### config.mk
export PLATFORM = ihp-sg13g2
export DESIGN_NAME = pipe_stall_ctrl
export DESIGN_NICKNAME = d
export VERILOG_FILES = /design/src/rtl/pipe_stall_ctrl.sv
export SDC_FILE = /design/constraint.sdc
export NUM_CORES = 1
export LEC_CHECK = 0
export CORE_MARGIN = 22
export CORE_UTILIZATION = 60
export DETAILED_ROUTE_END_ITERATION = 8
export DONT_BUFFER_PORTS = 1
export PLACE_DENSITY = 0.8
export SYNTH_ARGS = -nofsm -noshare
export SYNTH_HDL_FRONTEND = slang
export SYNTH_SLANG_ARGS = --single-unit
### constraint.sdc
create_clock -name clk -period 2 [get_ports clk]
set_input_delay 0.4 -clock clk [delete_from_list [all_inputs] [get_ports clk]]
set_output_delay 0.4 -clock clk [all_outputs]
set_load 0.02 [all_outputs]
### src/rtl/pipe_stall_ctrl.sv
// Stall/flush controller for a 5-stage in-order pipeline: per-stage enables,
// IF/ID flush, ID/EX bubble, stage valid tracking and stall/flush counters.
module pipe_stall_ctrl (
   input  logic        clk,
   input  logic        rst_n,
   input  logic        load_use_stall,
   input  logic        dmem_busy,
   input  logic        branch_taken,
   output logic        pc_en,
   output logic        if_id_en,
   output logic        if_id_flush,
   output logic        id_ex_en,
   output logic        id_ex_bubble,
   output logic        ex_mem_en,
   output logic        mem_wb_en,
   output logic        v_id,
   output logic        v_ex,
   output logic        v_mem,
   output logic        v_wb,
   output logic        retire,
   output logic [15:0] stall_cnt,
   output logic [15:0] flush_cnt
);

   typedef enum logic [1:0] {
      MODE_NORMAL,
      MODE_FREEZE,
      MODE_FLUSH,
      MODE_LOAD_USE
   } mode_t;

   mode_t       mode;
   logic        v_id_next, v_ex_next, v_mem_next, v_wb_next;
   logic        stall_inc, flush_inc;
   logic [15:0] stall_cnt_next, flush_cnt_next;

   // A load-use request only matters when ID actually holds an instruction.
   always_comb begin
      mode = MODE_NORMAL;
      if (dmem_busy)
         mode = MODE_FREEZE;
      else if (branch_taken)
         mode = MODE_FLUSH;
      else if (load_use_stall && v_id)
         mode = MODE_LOAD_USE;
   end

   always_comb begin
      pc_en        = 1'b1;
      if_id_en     = 1'b1;
      if_id_flush  = 1'b0;
      id_ex_en     = 1'b1;
      id_ex_bubble = 1'b0;
      ex_mem_en    = 1'b1;
      mem_wb_en    = 1'b1;
      v_id_next    = 1'b1;
      v_ex_next    = v_id;
      v_mem_next   = v_ex;
      v_wb_next    = v_mem;
      stall_inc    = 1'b0;
      flush_inc    = 1'b0;

      case (mode)
         MODE_FREEZE: begin
            pc_en      = 1'b0;
            if_id_en   = 1'b0;
            id_ex_en   = 1'b0;
            ex_mem_en  = 1'b0;
            mem_wb_en  = 1'b0;
            v_id_next  = v_id;
            v_ex_next  = v_ex;
            v_mem_next = v_mem;
            v_wb_next  = v_wb;
            stall_inc  = 1'b1;
         end
         MODE_FLUSH: begin
            if_id_flush  = 1'b1;
            id_ex_bubble = 1'b1;
            v_id_next    = 1'b0;
            v_ex_next    = 1'b0;
            flush_inc    = 1'b1;
         end
         MODE_LOAD_USE: begin
            pc_en        = 1'b0;
            if_id_en     = 1'b0;
            id_ex_bubble = 1'b1;
            v_id_next    = v_id;
            v_ex_next    = 1'b0;
            stall_inc    = 1'b1;
         end
         default: ;
      endcase

      // Hold the pipeline quiet with a bubble in ID/EX while reset is applied.
      if (!rst_n) begin
         pc_en        = 1'b0;
         if_id_en     = 1'b0;
         if_id_flush  = 1'b0;
         id_ex_en     = 1'b0;
         id_ex_bubble = 1'b1;
         ex_mem_en    = 1'b0;
         mem_wb_en    = 1'b0;
      end
   end

   assign retire = rst_n && v_wb && !dmem_busy;

   assign stall_cnt_next = (stall_inc && stall_cnt != 16'hFFFF) ? stall_cnt + 16'd1 : stall_cnt;
   assign flush_cnt_next = (flush_inc && flush_cnt != 16'hFFFF) ? flush_cnt + 16'd1 : flush_cnt;

   always_ff @(posedge clk or negedge rst_n) begin
      if (!rst_n) begin
         v_id      <= 1'b0;
         v_ex      <= 1'b0;
         v_mem     <= 1'b0;
         v_wb      <= 1'b0;
         stall_cnt <= 16'd0;
         flush_cnt <= 16'd0;
      end else begin
         v_id      <= v_id_next;
         v_ex      <= v_ex_next;
         v_mem     <= v_mem_next;
         v_wb      <= v_wb_next;
         stall_cnt <= stall_cnt_next;
         flush_cnt <= flush_cnt_next;
      end
   end

endmodule

* After elaboration in Yosys (flattened, before gate mapping)
Cells that the tools add are included.
Widths: inputs -> output; s select.
** Storage, ports and cells
- Bits in registers :: 36
- Bits of input ports :: 5
- Output and inout bits :: 44
- Word-level logic and storage cells :: 35
** Operators by class
- $add $sub $neg :: 2
- Equal/unequal tests :: 5
- Multiplexer cells :: 14
- Reductions and logical operators :: 8
** Operators with widths (count)
- $add 16x1->16 const B :: 2
- $ne 16x16->1 const B :: 2
- $mux 1 :: 9
- $mux 2 :: 3
- $logic_and 1x1->1 :: 5
- $eq 2x2->1 const B :: 2
- $pmux 1 s2 :: 2
- $reduce_or 2->1 :: 2
- $eq 2x1->1 const B :: 1
- $logic_not 1->1 :: 1

* Depth between registers and ports, before layout
Gate-level depths: netlist of run 1.
- Depth after elaboration :: 8
- Mapped depth :: 7
- Gate-level depth less buffers :: 5

* Worst setup path before layout of run 1
Ideal clock, no wire load.
- Kind :: input to output
- From :: in dmem_busy
- To :: out pc_en
- Arrival :: 1030 ps
- Required time :: 1600 ps
- Slack :: 570 ps
- Cell stages on the path :: 4
- Buffers on the path :: 2
- Cell sequence :: buf_8 > a21oi_1 > and2_1 > buf_1
** On the way
- Word-level cells in the longest chain between the ends :: 5
- Elaborated cells between the ends (all ways) :: 6
** Ends and longest elaborated chain
- from (decl) :: RTL line 7 : input logic dmem_busy,
- $mux 2 (*) :: RTL line 40 : if (dmem_busy)
- $eq 2x2->1 or $eq 2x1->1 (tied branches)
- $reduce_or 2->1 (no line) (*)
- $mux 1 (*) (2 in series)
- to (decl) :: RTL line 9 : output logic pc_en,
Mark *: on every way between the ends. The rest lies on a longest branch, timed or not.

* Final worst setup path of run 1
- From :: reg v_id
- To :: out if_id_en
** On the way
- Word-level cells in the longest chain between the ends :: 8
- Elaborated cells between the ends (all ways) :: 9
** Ends and longest elaborated chain
- from (decl) :: RTL line 16 : output logic v_id,
- from (signal assigned) :: RTL line 120 : v_id <= v_id_next;
- $logic_and 1x1->1 (*) :: RTL line 44 : else if (load_use_stall && v_id)
- $mux 2 (*) :: RTL line 44
- $mux 2 (*) :: RTL line 42 : else if (branch_taken)
- $mux 2 (*) :: RTL line 40
- $eq 2x2->1 or $eq 2x1->1 (tied branches) :: RTL line 63 : case (mode)
- $reduce_or 2->1 (no line) (*)
- $mux 1 (*) :: RTL line 63
- $mux 1 (*) :: RTL line 95 : if (!rst_n) begin
- to (decl) :: RTL line 10 : output logic if_id_en,
Marks and branches as above.

==> impl_table.tex, run 1 <==
\begin{tabular}{lr}
\hline
Metric & Value \\
\hline
\multicolumn{2}{l}{\textbf{Global route}} \\
\quad Grt ovf & 0 \\
\quad Maximum number of pins on one net before global-route repair & 41 \\
\quad Global routing usage summed across all routing layers & 5.406\% \\
\quad Wire length of the first global-routing pass & 7898 um \\
\quad Vias in the first global route & between 1000 and 1500 \\
\quad Number of antenna violations at the first check in global routing & 0 \\
\multicolumn{2}{l}{\textbf{STA}} \\
\quad Final Hold Fails & 0 \\
\quad Worst hold-check slack & about 260 ps \\
\quad Total negative slack & 0 ps \\
\quad Maximum achievable frequency & 642.8 MHz \\
\quad Worst Clk Skew & a little over 4 ps \\
\quad Number of max-fanout violations in the final report & 0 \\
\quad Tcrit/Tclk final & slightly below 80\% \\
\quad Relative slew slack & between 80\% and 90\% \\
\quad Unrepaired setup endpoints after global routing & no \\
\quad Total setup violations reported at the end of the flow & 0 \\
\quad Final critical delay including setup and external delays & between 1500 and 2000 ps \\
\quad Final max-slew violation count & 0 \\
\quad Transition time at the pin with the least slew margin & 342.5 ps \\
\multicolumn{2}{l}{\textbf{Placed design}} \\
\quad Final GP Congestion & between 0.5 and 0.6 \\
\quad Total cell area at the placement stage & $\sim$0.0030 sq mm \\
\quad Buffers on Ports & 0 \\
\quad HPWL after detailed placement & $\sim$3800 um \\
\multicolumn{2}{l}{\textbf{Routing}} \\
\quad Per-cell routed wire length & $\sim$29 um \\
\quad Routed via count divided by cell count & just under 7 \\
\quad Number of optimization iterations in the first detailed-route pass & 4 \\
\quad Total DRC errors in the routed layout & 0 \\
\quad Post-detailed-route count of antenna-violating nets & 0 \\
\quad Vias after detailed routing & $\sim$1200 \\
\quad Initial DRC Count & slightly below 90 \\
\quad Detailed Route WL & 5057 um \\
\multicolumn{2}{l}{\textbf{Synth}} \\
\quad Combinational family with the most area after synthesis & simple AND/OR/NAND/NOR gates \\
\quad Number of instances in the synthesized netlist & $\sim$170 \\
\quad Warnings, synthesis & 1 \\
\quad Parity-gate share of the synthesized area counting xor and xnor cells & roughly 8.4\% \\
\quad Total of flip-flops plus latches after synthesis & 36 \\
\quad Mux cell area share after synthesis & 2.917\% \\
\quad Synthesized Nets & between 150 and 200 \\
\quad Compound-Gate Fraction of Synth Area & between 6 and 7\% \\
\quad Avg Synthesized Cell Area & 18.85 sq um \\
\quad Mapped cell area & a little over 0.003 sq mm \\
\quad Number of different library cells in the post-synthesis netlist & 26 \\
\quad Fraction of the yosys area taken by sequential cells & between 50\% and 60\% \\
\quad Fraction of the mapped netlist area in simple logic gates & 22.05\% \\
\multicolumn{2}{l}{\textbf{Clock tree}} \\
\quad Insertion delay of the later-clocked pin in the worst-skew pair & around 220 ps \\
\quad Post-CTS Hold Buffers & 0 \\
\quad Clock-pin transition on the worst setup and hold timing paths & approximately 40 ps \\
\quad Number of gates given a new drive strength after cts & 0 \\
\quad Clock buffers created by TritonCTS & 9 \\
\quad Buffer levels on the longest clock path & 2 \\
\quad Clock Sink Count & 36 \\
\quad Setup repair bufs after CTS & 0 \\
\quad Master cell of the clock root buffer & buf\_4 \\
\quad \# H-tree levels & 3 \\
\quad TritonCTS clock tree & built \\
\multicolumn{2}{l}{\textbf{Power}} \\
\quad Fraction of power spent switching nets & 23.16\% \\
\quad Proportion of power drawn by combinational gates & approximately 7.0\% \\
\quad Power share of the sequential group & 74.8\% \\
\quad Leakage Power & 122.6 nW \\
\quad Part of the total power dissipated in the clock network & 18.2\% \\
\quad Power per unit of standard cell area & 572.1 mW/mm\^{}2 \\
\quad Switching power summed over all nets & $\sim$0.00042 W \\
\quad Internal power summed over all cells & 0.001407 W \\
\quad Overall power consumption & between 0.0015 and 0.002 W \\
\quad VDD IR-drop max & between 4 and 5 mV \\
\multicolumn{2}{l}{\textbf{Worst setup path}} \\
\quad Startpoint type of the worst setup path & flip-flop \\
\quad Critical path data arrival time & 1160 ps \\
\quad Slowest stage delay, CP & about 290 ps \\
\quad Maximum fanout along the worst path & 8 \\
\quad Critical path cell sequence & nor2b\_1 -> a21oi\_1 -> and2\_1 \\
\quad Data required time at the worst endpoint & between 1500 and 2000 ps \\
\quad Worst-case reg-to-reg path depth & 5 \\
\quad Total stage count of the critical path & 3 \\
\quad Category of cells accounting for the largest share of critical-path delay & simple AND/OR/NAND/NOR gates \\
\quad Number of buffer and inverter instances along the worst setup path & 0 \\
\quad Type of destination of the critical path & output port \\
\quad Slowest-stage cell, CP & a21oi\_1 \\
\quad Setup CP Type & flip-flop to output port \\
\multicolumn{2}{l}{\textbf{Cells and area}} \\
\quad Most common library cell in the layout ignoring fill and taps & dfrbpq\_1 \\
\quad Layout cell share with drive strength beyond 1 & between 7 and 8\% \\
\quad Commonest non-fill, non-tap cells in the layout & dfrbpq\_1 (36), a21oi\_1 (15), nor2\_1 (14) \\
\quad Final instance area & $\sim$0.0032 sq mm \\
\quad Final antenna diode count & 0 \\
\quad Area overhead of the layout relative to synthesis & 2.917\% \\
\quad Layout Utilization & 65.77\% \\
\quad Filler cells & $\sim$230 \\
\quad Final \#Nets & 177 \\
\multicolumn{2}{l}{\textbf{Die}} \\
\quad Tap Count & 0 \\
\quad Vertical die dimension & around 120 um \\
\quad IO Pins & approximately 50 \\
\quad Die footprint & about 0.013 sq mm \\
\quad Die W & around 120 um \\
\quad Core region area & slightly below 0.005 sq mm \\
\quad Initial cell density of the core & 63.91\% \\
\quad Number of cell rows & 18 \\
\multicolumn{2}{l}{\textbf{Worst hold path}} \\
\quad Number of cells on the worst hold path & 1 \\
\quad Hold WC Path Type & input port to flip-flop \\
\multicolumn{2}{l}{\textbf{Run status}} \\
\quad Result of the run & complete, no violations \\
\multicolumn{2}{l}{\textbf{Job}} \\
\quad Max-capacitance violation count & 0 \\
\hline
\end{tabular}
-- synth_stat cells --
cell type / instances / share of area (%)
nand3_1: 9 / 2.6
inv_1: 9 / 1.6
and4_1: 5 / 2.3
xor2_1: 5 / 2.3
nor4_2: 1 / 0.70
buf_1: 3 / 0.70
nand2_1: 12 / 2.8
and3_1: 1 / 0.41
a22oi_1: 1 / 0.35
xnor2_1: 13 / 6.1
dfrbpq_1: 36 / 57
a21oi_1: 15 / 4.4
nor2_1: 14 / 3.3
a21o_1: 2 / 0.82
nor2_2: 1 / 0.35
mux2_1: 5 / 2.9
buf_8: 2 / 1.5
o21ai_1: 2 / 0.58
nand4_1: 11 / 3.9
nor4_1: 1 / 0.35
or2_1: 3 / 0.88
nand2b_2: 1 / 0.47
nor3_1: 2 / 0.58
nor3_2: 1 / 0.53
and2_1: 6 / 1.8
nor2b_1: 4 / 1.2
-- metrics by stage --
| step | worst slack, ps | instances |
|---|---|---|
| 3_3_place_gp | 602.2 | 161 |
| 5_1_grt | 367.4 | 174 |
| 3_5_place_dp | 591.4 | 161 |
| 6_report | 444.3 | 174 |
| 2_1_floorplan | 570.5 | 165 |
| 4_1_cts | 429.8 | 174 |
-- power groups by stage --
stage	clock network, W	logic (W)	registers (W)
6_report	0.000333	0.000128	0.00137
5_1_grt	0.000372	0.000144	0.00139
4_1_cts	0.000345	0.000129	0.00138
3_5_place_dp	0	0.000128	0.00139
3_3_place_gp	0	0.000122	0.00138
2_1_floorplan	0	0.000115	0.00134
-- per-layer routing --
| layer | routed length (um) | up-vias | track usage, % |
|---|---|---|---|
| Metal1 | - | 611 | - |
| Metal2 | 2874 | 546 | 14.42 |
| Metal3 | 2126 | 14 | 8.020 |
| Metal4 | 55 | 0 | 0 |
| Metal5 | 0 | - | 0 |
-- kinds of logic after synthesis --
group | count (synthesis)
compound gates | 20
xor+xnor | 18
buf+inv | 14
flops | 36
mux | 5
simple gates | 72
-- registers in the layout, summed over array words and instances (netlist names) --
signal and flops:
flush_cnt 16, v_wb 1, v_id 1, v_ex 1
stall_cnt 16, v_mem 1
-- worst paths after layout --
kind / startpoint / to / slack, ps
setup / recovery: v_id / if_id_en / 440
hold / removal: dmem_busy / v_id / 260
setup reg to reg: flush_cnt[0] / flush_cnt[11] / 610
hold reg to reg: flush_cnt[3] / flush_cnt[3] / 360
max in group asynchronous: rst_n / flush_cnt[8] / 1690
min in group asynchronous: rst_n / stall_cnt[6] / 280
-- area by class of cell --
class / count / area [sq um] / area share, %
clock inverter: 4 / 21.77 / 0.6803
timing repair buffer: 1 / 7.258 / 0.2268
sequential: 36 / 1764 / 55.10
clock buffer: 9 / 130.6 / 4.082
multi-input combinational: 115 / 1228 / 38.38
inverter: 9 / 48.99 / 1.531
No activity file was read; power rests on OpenSTA's default activity.
==> run 2: changes to the inputs <==
Settings changed: ABC_AREA set to 1, PLACE_DENSITY 0.8 to 0.79.
Clock period 2 ns to 1.62 ns, I/O delays scaled along.
==> run 2 against run 1 <==
Against the previous run:
- global-route usage grew 1.4 points
- die area grew 9.5%
- count of clock-buffer cells in the layout grew 3
- worst hold slack lost 89 ps
- flip-flop and latch count is the same
- critical path depth grew 9
- clock skew grew 4.0 ps
- non-clock buffer count grew 60
- first-iteration DRC count shrank 43%
- sequential power grew 3%
- largest cell class unchanged
==> impl_table.tex, run 2 <==
\begin{tabular}{lr}
\hline
Metric & Value \\
\hline
\multicolumn{2}{l}{\textbf{Run status}} \\
\quad Result of the run & complete, no violations \\
\multicolumn{2}{l}{\textbf{Synth}} \\
\quad Yosys top cell by area & dfrbpq\_1 \\
\quad Number of different library cells in the post-synthesis netlist & 22 \\
\quad Total of flip-flops plus latches after synthesis & 36 \\
\quad Avg Synthesized Cell Area & between 15 and 20 sq um \\
\quad Synthesized Nets & between 200 and 250 \\
\quad Main synth FF type & dfrbpq\_1 \\
\quad Number of instances in the synthesized netlist & around 240 \\
\quad Cells taking the most area after synthesis & dfrbpq\_1 (49\%), nand3\_1 (12\%), nand2\_1 (10\%), xnor2\_1 (4.8\%), xor2\_1 (3.2\%) \\
\quad Cell with the most instances after synthesis & nand2\_1 \\
\quad Warnings, synthesis & 1 \\
\quad Leading cell types by count after synthesis & nand2\_1 (50), nand3\_1 (46), dfrbpq\_1 (36) \\
\quad Fraction of the yosys area taken by sequential cells & about half \\
\quad Synth top area share & about half \\
\quad Mapped cell area & $\sim$0.0036 sq mm \\
\multicolumn{2}{l}{\textbf{STA}} \\
\quad Transition time at the pin with the least slew margin & 328.3 ps \\
\quad Number of max-fanout violations in the final report & 0 \\
\quad Final critical delay including setup and external delays & 1600 ps \\
\quad Relative slew slack & 86.91\% \\
\quad Final Hold Fails & 0 \\
\quad Maximum achievable frequency & about 620 MHz \\
\quad Tcrit/Tclk final & a little over nine tenths \\
\quad Worst Clk Skew & about 8 ps \\
\quad Total setup violations reported at the end of the flow & 0 \\
\quad Final max-slew violation count & 0 \\
\quad Unrepaired setup endpoints after global routing & yes \\
\quad Total negative slack & 0 ps \\
\multicolumn{2}{l}{\textbf{Routing}} \\
\quad Detailed Route WL & 7075 um \\
\quad Number of optimization iterations in the first detailed-route pass & 4 \\
\quad Metal4 Routed Length & 29 um \\
\quad Per-cell routed wire length & $\sim$24 um \\
\quad Top sig layer & Metal4 \\
\quad Initial DRC Count & 51 \\
\quad Metal3 wire len & roughly 3100 um \\
\quad Total DRC errors in the routed layout & 0 \\
\quad Vias after detailed routing & $\sim$1700 \\
\quad Post-detailed-route count of antenna-violating nets & 0 \\
\quad Routed via count divided by cell count & about 5.7 \\
\quad Metal2 Routed Length & about 4000 um \\
\multicolumn{2}{l}{\textbf{Cells and area}} \\
\quad Area overhead of the layout relative to synthesis & 17.47\% \\
\quad Final antenna diode count & 0 \\
\quad Commonest non-fill, non-tap cells in the layout & buf\_1 (54), nand3\_1 (46), nand2\_1 (35) \\
\quad Combined flip-flop and latch cell area & approximately 0.0018 sq mm \\
\quad Filler cells & about 280 \\
\quad Largest registers in the final layout & flush\_cnt: 16 flops, stall\_cnt: 16 flops \\
\quad Most common library cell in the layout ignoring fill and taps & buf\_1 \\
\quad Multi-input combinational cell area & around 0.0017 sq mm \\
\quad Layout cell share with drive strength beyond 1 & approximately a fifth \\
\quad Final instance area & 0.004222 sq mm \\
\quad Final \#Nets & 301 \\
\multicolumn{2}{l}{\textbf{Clock tree}} \\
\quad Clock-pin transition on the worst setup and hold timing paths & 50 ps \\
\quad Buffer levels on the longest clock path & 2 \\
\quad \# H-tree levels & 3 \\
\quad Clock Sink Count & 36 \\
\quad Clock buffers created by TritonCTS & 9 \\
\quad Master cell of the clock root buffer & buf\_4 \\
\quad Insertion delay of the later-clocked pin in the worst-skew pair & roughly 230 ps \\
\quad TritonCTS clock tree & built \\
\multicolumn{2}{l}{\textbf{Die}} \\
\quad Tap Count & 0 \\
\quad Vertical die dimension & $\sim$120 um \\
\quad Die W & $\sim$120 um \\
\quad IO Pins & between 40 and 50 \\
\quad Core region area & roughly 0.006 sq mm \\
\quad Die footprint & about 0.015 sq mm \\
\quad Number of cell rows & 20 \\
\quad Initial cell density of the core & between 60\% and 70\% \\
\multicolumn{2}{l}{\textbf{Worst hold path}} \\
\quad Startpoint of the worst hold path & dmem\_busy \\
\quad Hold WC Path Type & input port to flip-flop \\
\multicolumn{2}{l}{\textbf{Worst setup path}} \\
\quad Critical path data arrival time & between 1500 and 2000 ps \\
\quad Crit Reg-Reg Startpoint & stall\_cnt[1] \\
\quad Type of destination of the critical path & flip-flop \\
\quad Startpoint type of the worst setup path & flip-flop \\
\quad Maximum fanout along the worst path & 8 \\
\quad Worst Setup SP & stall\_cnt[1] \\
\quad Register-to-register setup slack & a little under 20 ps \\
\quad Data required time at the worst endpoint & 1730 ps \\
\quad Setup CP Type & flip-flop to flip-flop \\
\multicolumn{2}{l}{\textbf{Global route}} \\
\quad Number of antenna violations at the first check in global routing & 0 \\
\quad Wire length of the first global-routing pass & between 10000 and 15000 um \\
\quad Grt ovf & 0 \\
\quad Maximum number of pins on one net before global-route repair & 38 \\
\quad Vias in the first global route & 1741 \\
\quad Global routing usage summed across all routing layers & between 6 and 7\% \\
\multicolumn{2}{l}{\textbf{Placed design}} \\
\quad Total cell area at the placement stage & about 0.0038 sq mm \\
\quad HPWL after detailed placement & 5109 um \\
\quad Buffers on Ports & 0 \\
\quad Final GP Congestion & $\sim$0.52 \\
\multicolumn{2}{l}{\textbf{Power}} \\
\quad VDD IR-drop max & roughly 5.0 mV \\
\quad Leakage Power & between 100 and 150 nW \\
\quad Overall power consumption & approximately 0.0023 W \\
\quad Power per unit of standard cell area & about 540 mW/mm\^{}2 \\
\multicolumn{2}{l}{\textbf{Job}} \\
\quad Max-capacitance violation count & 0 \\
\hline
\end{tabular}
## run 2: cell count changes after synthesis, moves of 4 or more
| cell | before | now |
|---|---|---|
| nand2_1 | 12 | 50 |
| nand3_1 | 9 | 46 |
| inv_1 | 9 | 19 |
| a21oi_1 | 15 | 6 |
| nand4_1 | 11 | 4 |
| and2_1 | 6 | 1 |
| and4_1 | 5 | 0 |
| nor2b_2 | 0 | 5 |
| o21ai_1 | 2 | 7 |
| buf_1 | 3 | 7 |
| mux2_1 | 5 | 1 |
| nand2_2 | 0 | 4 |
## run 2: worst max-delay path, cell delays in order, from the launching register on
cell and delay [ps]:
dfrbpq_2 200, nand2_2 60, nor3_2 100, nand4_1 130, buf_2 110, nor3_2 80, nand4_1 130, buf_2 120
nor3_2 120, nand3_1 170, buf_4 140, nand3_1 50, nand2_1 60
## run 2: cells by family after synthesis
kind of cell    count (synthesis)  share of synthesized area [%]
simple gates                  134                          32.16
flops                          36                          49.07
buf+inv                        31                          6.512
xor+xnor                       20                          8.077
compound gates                 14                          3.685
mux                             1                         0.5048
## run 2: cell type report
cell class              instances  share of cell area [%]
repair buffers                 61                   12.08
flip-flops and latches         36                   41.99
clock inverters                 4                  0.5157
clock buffers                  12                   3.610
multi-input cells             169                   39.28
inverters                      19                   2.535
## run 2: worst paths after layout
kind,cells after the start,end
max,12,stall_cnt[2]
min,1,v_id
max reg2reg,12,stall_cnt[2]
min reg2reg,2,stall_cnt[8]
max in group asynchronous,0,v_mem
min in group asynchronous,0,flush_cnt[11]
## run 2: per-stage QoR
| step | setup slack [ps] | util (%) | instances | hold slack (ps) |
|---|---|---|---|---|
| 2_1_floorplan | -70.70 | - | 236 | 321.2 |
| 3_3_place_gp | 16.37 | 64.78 | 263 | 357.8 |
| 3_5_place_dp | -111.3 | 64.78 | 263 | 363.5 |
| 4_1_cts | 0.3055 | 68.85 | 287 | 167.6 |
| 5_1_grt | -126.6 | 72.27 | 301 | 162.5 |
| 6_report | 19.51 | 72.27 | 301 | 173.6 |
## run 2: routing by layer
layer   vias to the layer above  GRT usage (%)
Metal1                      924              -
Metal4                        0              0
Metal2                      768          17.44
Metal3                       10          10.72
Metal5                        -              0
## run 2: repair_timing
item,in CTS,in global routing
resized for setup,2,23
hold buffers,0,0
cloned,0,0
pin swaps,1,17
setup buffers,8,17
setup endpoints to repair,14,31
## run 2: where the power goes
group / total (W) / internal (W) / switching (W)
clock network: 0.000446 / 0.000232 / 0.000215
logic: 0.000426 / 0.000164 / 0.000262
registers: 0.00141 / 0.00136 / 0.0000522
total: 0.00228 / 0.00175 / 0.000529
==> run 3: changes to the inputs <==
Settings changed: CORE_UTILIZATION 60 to 30, PLACE_DENSITY 0.79 to unset.
==> run 3 against run 2 <==
Against the previous run:
- core utilization decreased by 36 points
- routed wire length increased by 2.5%
- combinational power decreased by 4.7%
- critical path depth increased by 5
- count of clock-buffer cells in the layout unchanged
- clock skew decreased by 1.3 ps
- sequential power about the same
- total power decreased by 0.83%
- via count increased by 0.82%
- non-clock buffer count increased by 4
- final cell count increased by 1.3%
- maximum frequency increased by 4.0%
- critical path type unchanged
- critical endpoint is now flush_cnt[12]
==> impl_table.tex, run 3 (same netlist as run 2, synthesis figures left out) <==
\begin{tabular}{lr}
\hline
Metric & Value \\
\hline
\multicolumn{2}{l}{\textbf{Run status}} \\
\quad Result of the run & complete, no violations \\
\multicolumn{2}{l}{\textbf{Worst setup path}} \\
\quad Slowest-stage cell, CP & dfrbpq\_2 \\
\quad Critical path cell sequence & nand2\_2 -> nor2b\_2 -> nand2\_2 -> nor2b\_2 -> nand2\_2 -> nor2b\_2 -> nand2\_2 -> nor2b\_2 -> nand4\_1 -> buf\_1 -> buf\_1 -> buf\_1 -> buf\_1 -> buf\_1 -> xnor2\_1 -> nand3\_1 -> nand2\_1 \\
\quad CP most frequent cell & buf\_1 \\
\quad Worst-case reg-to-reg path depth & 17 \\
\quad Critical path data arrival time & approximately 1600 ps \\
\quad Data required time at the worst endpoint & $\sim$1700 ps \\
\quad Slowest stage delay, CP & between 150 and 200 ps \\
\quad Maximum fanout along the worst path & 2 \\
\quad FF-to-FF End & flush\_cnt[12] \\
\quad Startpoint type of the worst setup path & flip-flop \\
\quad Type of destination of the critical path & flip-flop \\
\quad Crit Reg-Reg Startpoint & flush\_cnt[0] \\
\quad Setup CP Type & flip-flop to flip-flop \\
\quad Register-to-register setup slack & between 80 and 90 ps \\
\multicolumn{2}{l}{\textbf{Clock tree}} \\
\quad Insertion delay of the later-clocked pin in the worst-skew pair & roughly 220 ps \\
\quad Clock buffers created by TritonCTS & 9 \\
\quad Master cell of the clock root buffer & buf\_4 \\
\quad Post-CTS Hold Buffers & 0 \\
\quad Clock-pin transition on the worst setup and hold timing paths & about 40 ps \\
\quad \# H-tree levels & 3 \\
\quad TritonCTS clock tree & built \\
\quad Buffer levels on the longest clock path & 2 \\
\quad Clock Sink Count & 36 \\
\multicolumn{2}{l}{\textbf{STA}} \\
\quad Final max-slew violation count & 0 \\
\quad Transition time at the pin with the least slew margin & around 260 ps \\
\quad Worst Clk Skew & slightly below 7 ps \\
\quad Number of max-fanout violations in the final report & 0 \\
\quad Relative slew slack & about 89\% \\
\quad Total setup violations reported at the end of the flow & 0 \\
\quad Maximum achievable frequency & 649.6 MHz \\
\quad Final Hold Fails & 0 \\
\quad Total negative slack & 0 ps \\
\quad Tcrit/Tclk final & $\sim$95\% \\
\quad Final critical delay including setup and external delays & between 1500 and 2000 ps \\
\quad Worst hold-check slack & roughly 180 ps \\
\multicolumn{2}{l}{\textbf{Routing}} \\
\quad Per-cell routed wire length & between 20 and 25 um \\
\quad Post-detailed-route count of antenna-violating nets & 0 \\
\quad Total DRC errors in the routed layout & 0 \\
\quad Initial DRC Count & 65 \\
\quad Routed via count divided by cell count & between 5 and 6 \\
\quad Number of optimization iterations in the first detailed-route pass & 4 \\
\quad Detailed Route WL & slightly above 7000 um \\
\quad Vias after detailed routing & $\sim$1700 \\
\multicolumn{2}{l}{\textbf{Die}} \\
\quad Number of cell rows & 28 \\
\quad Die W & approximately 150 um \\
\quad Vertical die dimension & between 150 and 200 um \\
\quad Die footprint & approximately 0.024 sq mm \\
\quad Tap Count & 0 \\
\quad Core region area & roughly 0.012 sq mm \\
\quad IO Pins & 49 \\
\quad Initial cell density of the core & 31.17\% \\
\multicolumn{2}{l}{\textbf{Cells and area}} \\
\quad Layout cell share with drive strength beyond 1 & a little over an eighth \\
\quad Multi-input combinational cell area & between 0.0015 and 0.002 sq mm \\
\quad Filler cells & around 770 \\
\quad Area overhead of the layout relative to synthesis & 16.91\% \\
\quad Commonest non-fill, non-tap cells in the layout & buf\_1 (59), nand2\_1 (46), nand3\_1 (46) \\
\quad Final \#Nets & 305 \\
\quad Largest registers in the final layout & flush\_cnt: 16 flops, stall\_cnt: 16 flops \\
\quad Most common library cell in the layout ignoring fill and taps & buf\_1 \\
\quad Final instance area & around 0.0042 sq mm \\
\quad Final antenna diode count & 0 \\
\quad Layout Utilization & $\sim$36\% \\
\quad Combined flip-flop and latch cell area & about 0.0018 sq mm \\
\multicolumn{2}{l}{\textbf{Placed design}} \\
\quad Total cell area at the placement stage & 0.003776 sq mm \\
\quad Buffers on Ports & 0 \\
\quad HPWL after detailed placement & approximately 5300 um \\
\quad Final GP Congestion & between 0.5 and 0.6 \\
\multicolumn{2}{l}{\textbf{Power}} \\
\quad Fraction of power spent switching nets & 22.83\% \\
\quad Overall power consumption & $\sim$0.0023 W \\
\quad Power per unit of standard cell area & between 500 and 600 mW/mm\^{}2 \\
\quad Switching power summed over all nets & 0.0005163 W \\
\quad VDD IR-drop max & 4.900 mV \\
\quad Leakage Power & approximately 470 nW \\
\quad Internal power summed over all cells & 0.001744 W \\
\quad Proportion of power drawn by combinational gates & 17.9\% \\
\quad Power share of the sequential group & just over 60\% \\
\quad Part of the total power dissipated in the clock network & 20.0\% \\
\multicolumn{2}{l}{\textbf{Worst hold path}} \\
\quad Number of cells on the worst hold path & 1 \\
\quad Endpoint of the worst hold-timing path & v\_id \\
\quad Startpoint of the worst hold path & dmem\_busy \\
\quad Hold WC Path Type & input port to flip-flop \\
\multicolumn{2}{l}{\textbf{Job}} \\
\quad Max-capacitance violation count & 0 \\
\multicolumn{2}{l}{\textbf{Global route}} \\
\quad Wire length of the first global-routing pass & $\sim$11000 um \\
\quad Grt ovf & 0 \\
\quad Maximum number of pins on one net before global-route repair & 38 \\
\quad Number of antenna violations at the first check in global routing & 0 \\
\quad Vias in the first global route & 1625 \\
\quad Global routing usage summed across all routing layers & about 4.3\% \\
\hline
\end{tabular}
## run 3: cell types whose count changed in the layout (fill, tap and decap cells not counted), sizes merged
cell / delta
buf: +4
## run 3: through the flow
step                      std cells  setup WS (ps)
after global placement          260          52.88
after detailed placement        260         -66.13
after CTS                       282          5.521
final                           305          80.62
after global routing            305         -32.49
after floorplan                 236         -70.70
## run 3: area by class of cell
type                       count  share of cell area, %
clock buffer                  12                  3.627
timing repair buffer          65                  12.78
clock inverter                 4                 0.5181
inverter                      19                  2.461
multi-input combinational    169                  38.43
sequential                    36                  42.18
## run 3: per-layer routing
metal	global-route usage [%]	wire (um)	vias to the layer above	part of all wire, %
Metal5	0	0	-	0
Metal3	6.555	3157	27	44
Metal4	0	210	0	2.9
Metal1	-	-	929	-
Metal2	11.07	3885	760	54
## run 3: power groups by stage
stage	clock network, W	registers [W]	logic [W]
2_1_floorplan	0	0.00150	0.000196
3_3_place_gp	0	0.00142	0.000384
3_5_place_dp	0	0.00142	0.000396
4_1_cts	0.000465	0.00140	0.000404
5_1_grt	0.000507	0.00141	0.000453
6_report	0.000451	0.00140	0.000406
## run 3: worst max-delay path: cells and delay by family (launching register included)
kind	cells	cell delay [ps]
XOR/XNOR	1	70
flip-flops	1	190
buffers and inverters	5	370
AND/OR/NAND/NOR	11	810
## run 3: worst max path at each step
stage                  from             to  slack [ps]  cells after the start
2_1_floorplan  stall_cnt[0]   stall_cnt[0]         -70                     10
5_1_grt        flush_cnt[0]  flush_cnt[12]         -30                     17
3_5_place_dp   flush_cnt[1]   flush_cnt[1]         -70                     15
4_1_cts        flush_cnt[1]  flush_cnt[11]           6                     15
6_report       flush_cnt[0]  flush_cnt[12]          80                     17
3_3_place_gp   flush_cnt[1]   flush_cnt[0]          50                     15
## run 3: timing repair
item / CTS / global route
gates cloned: 0 / 0
gates resized for setup: 1 / 7
setup endpoints to repair: 22 / 31
setup buffers: 6 / 23
pin swaps: 2 / 9
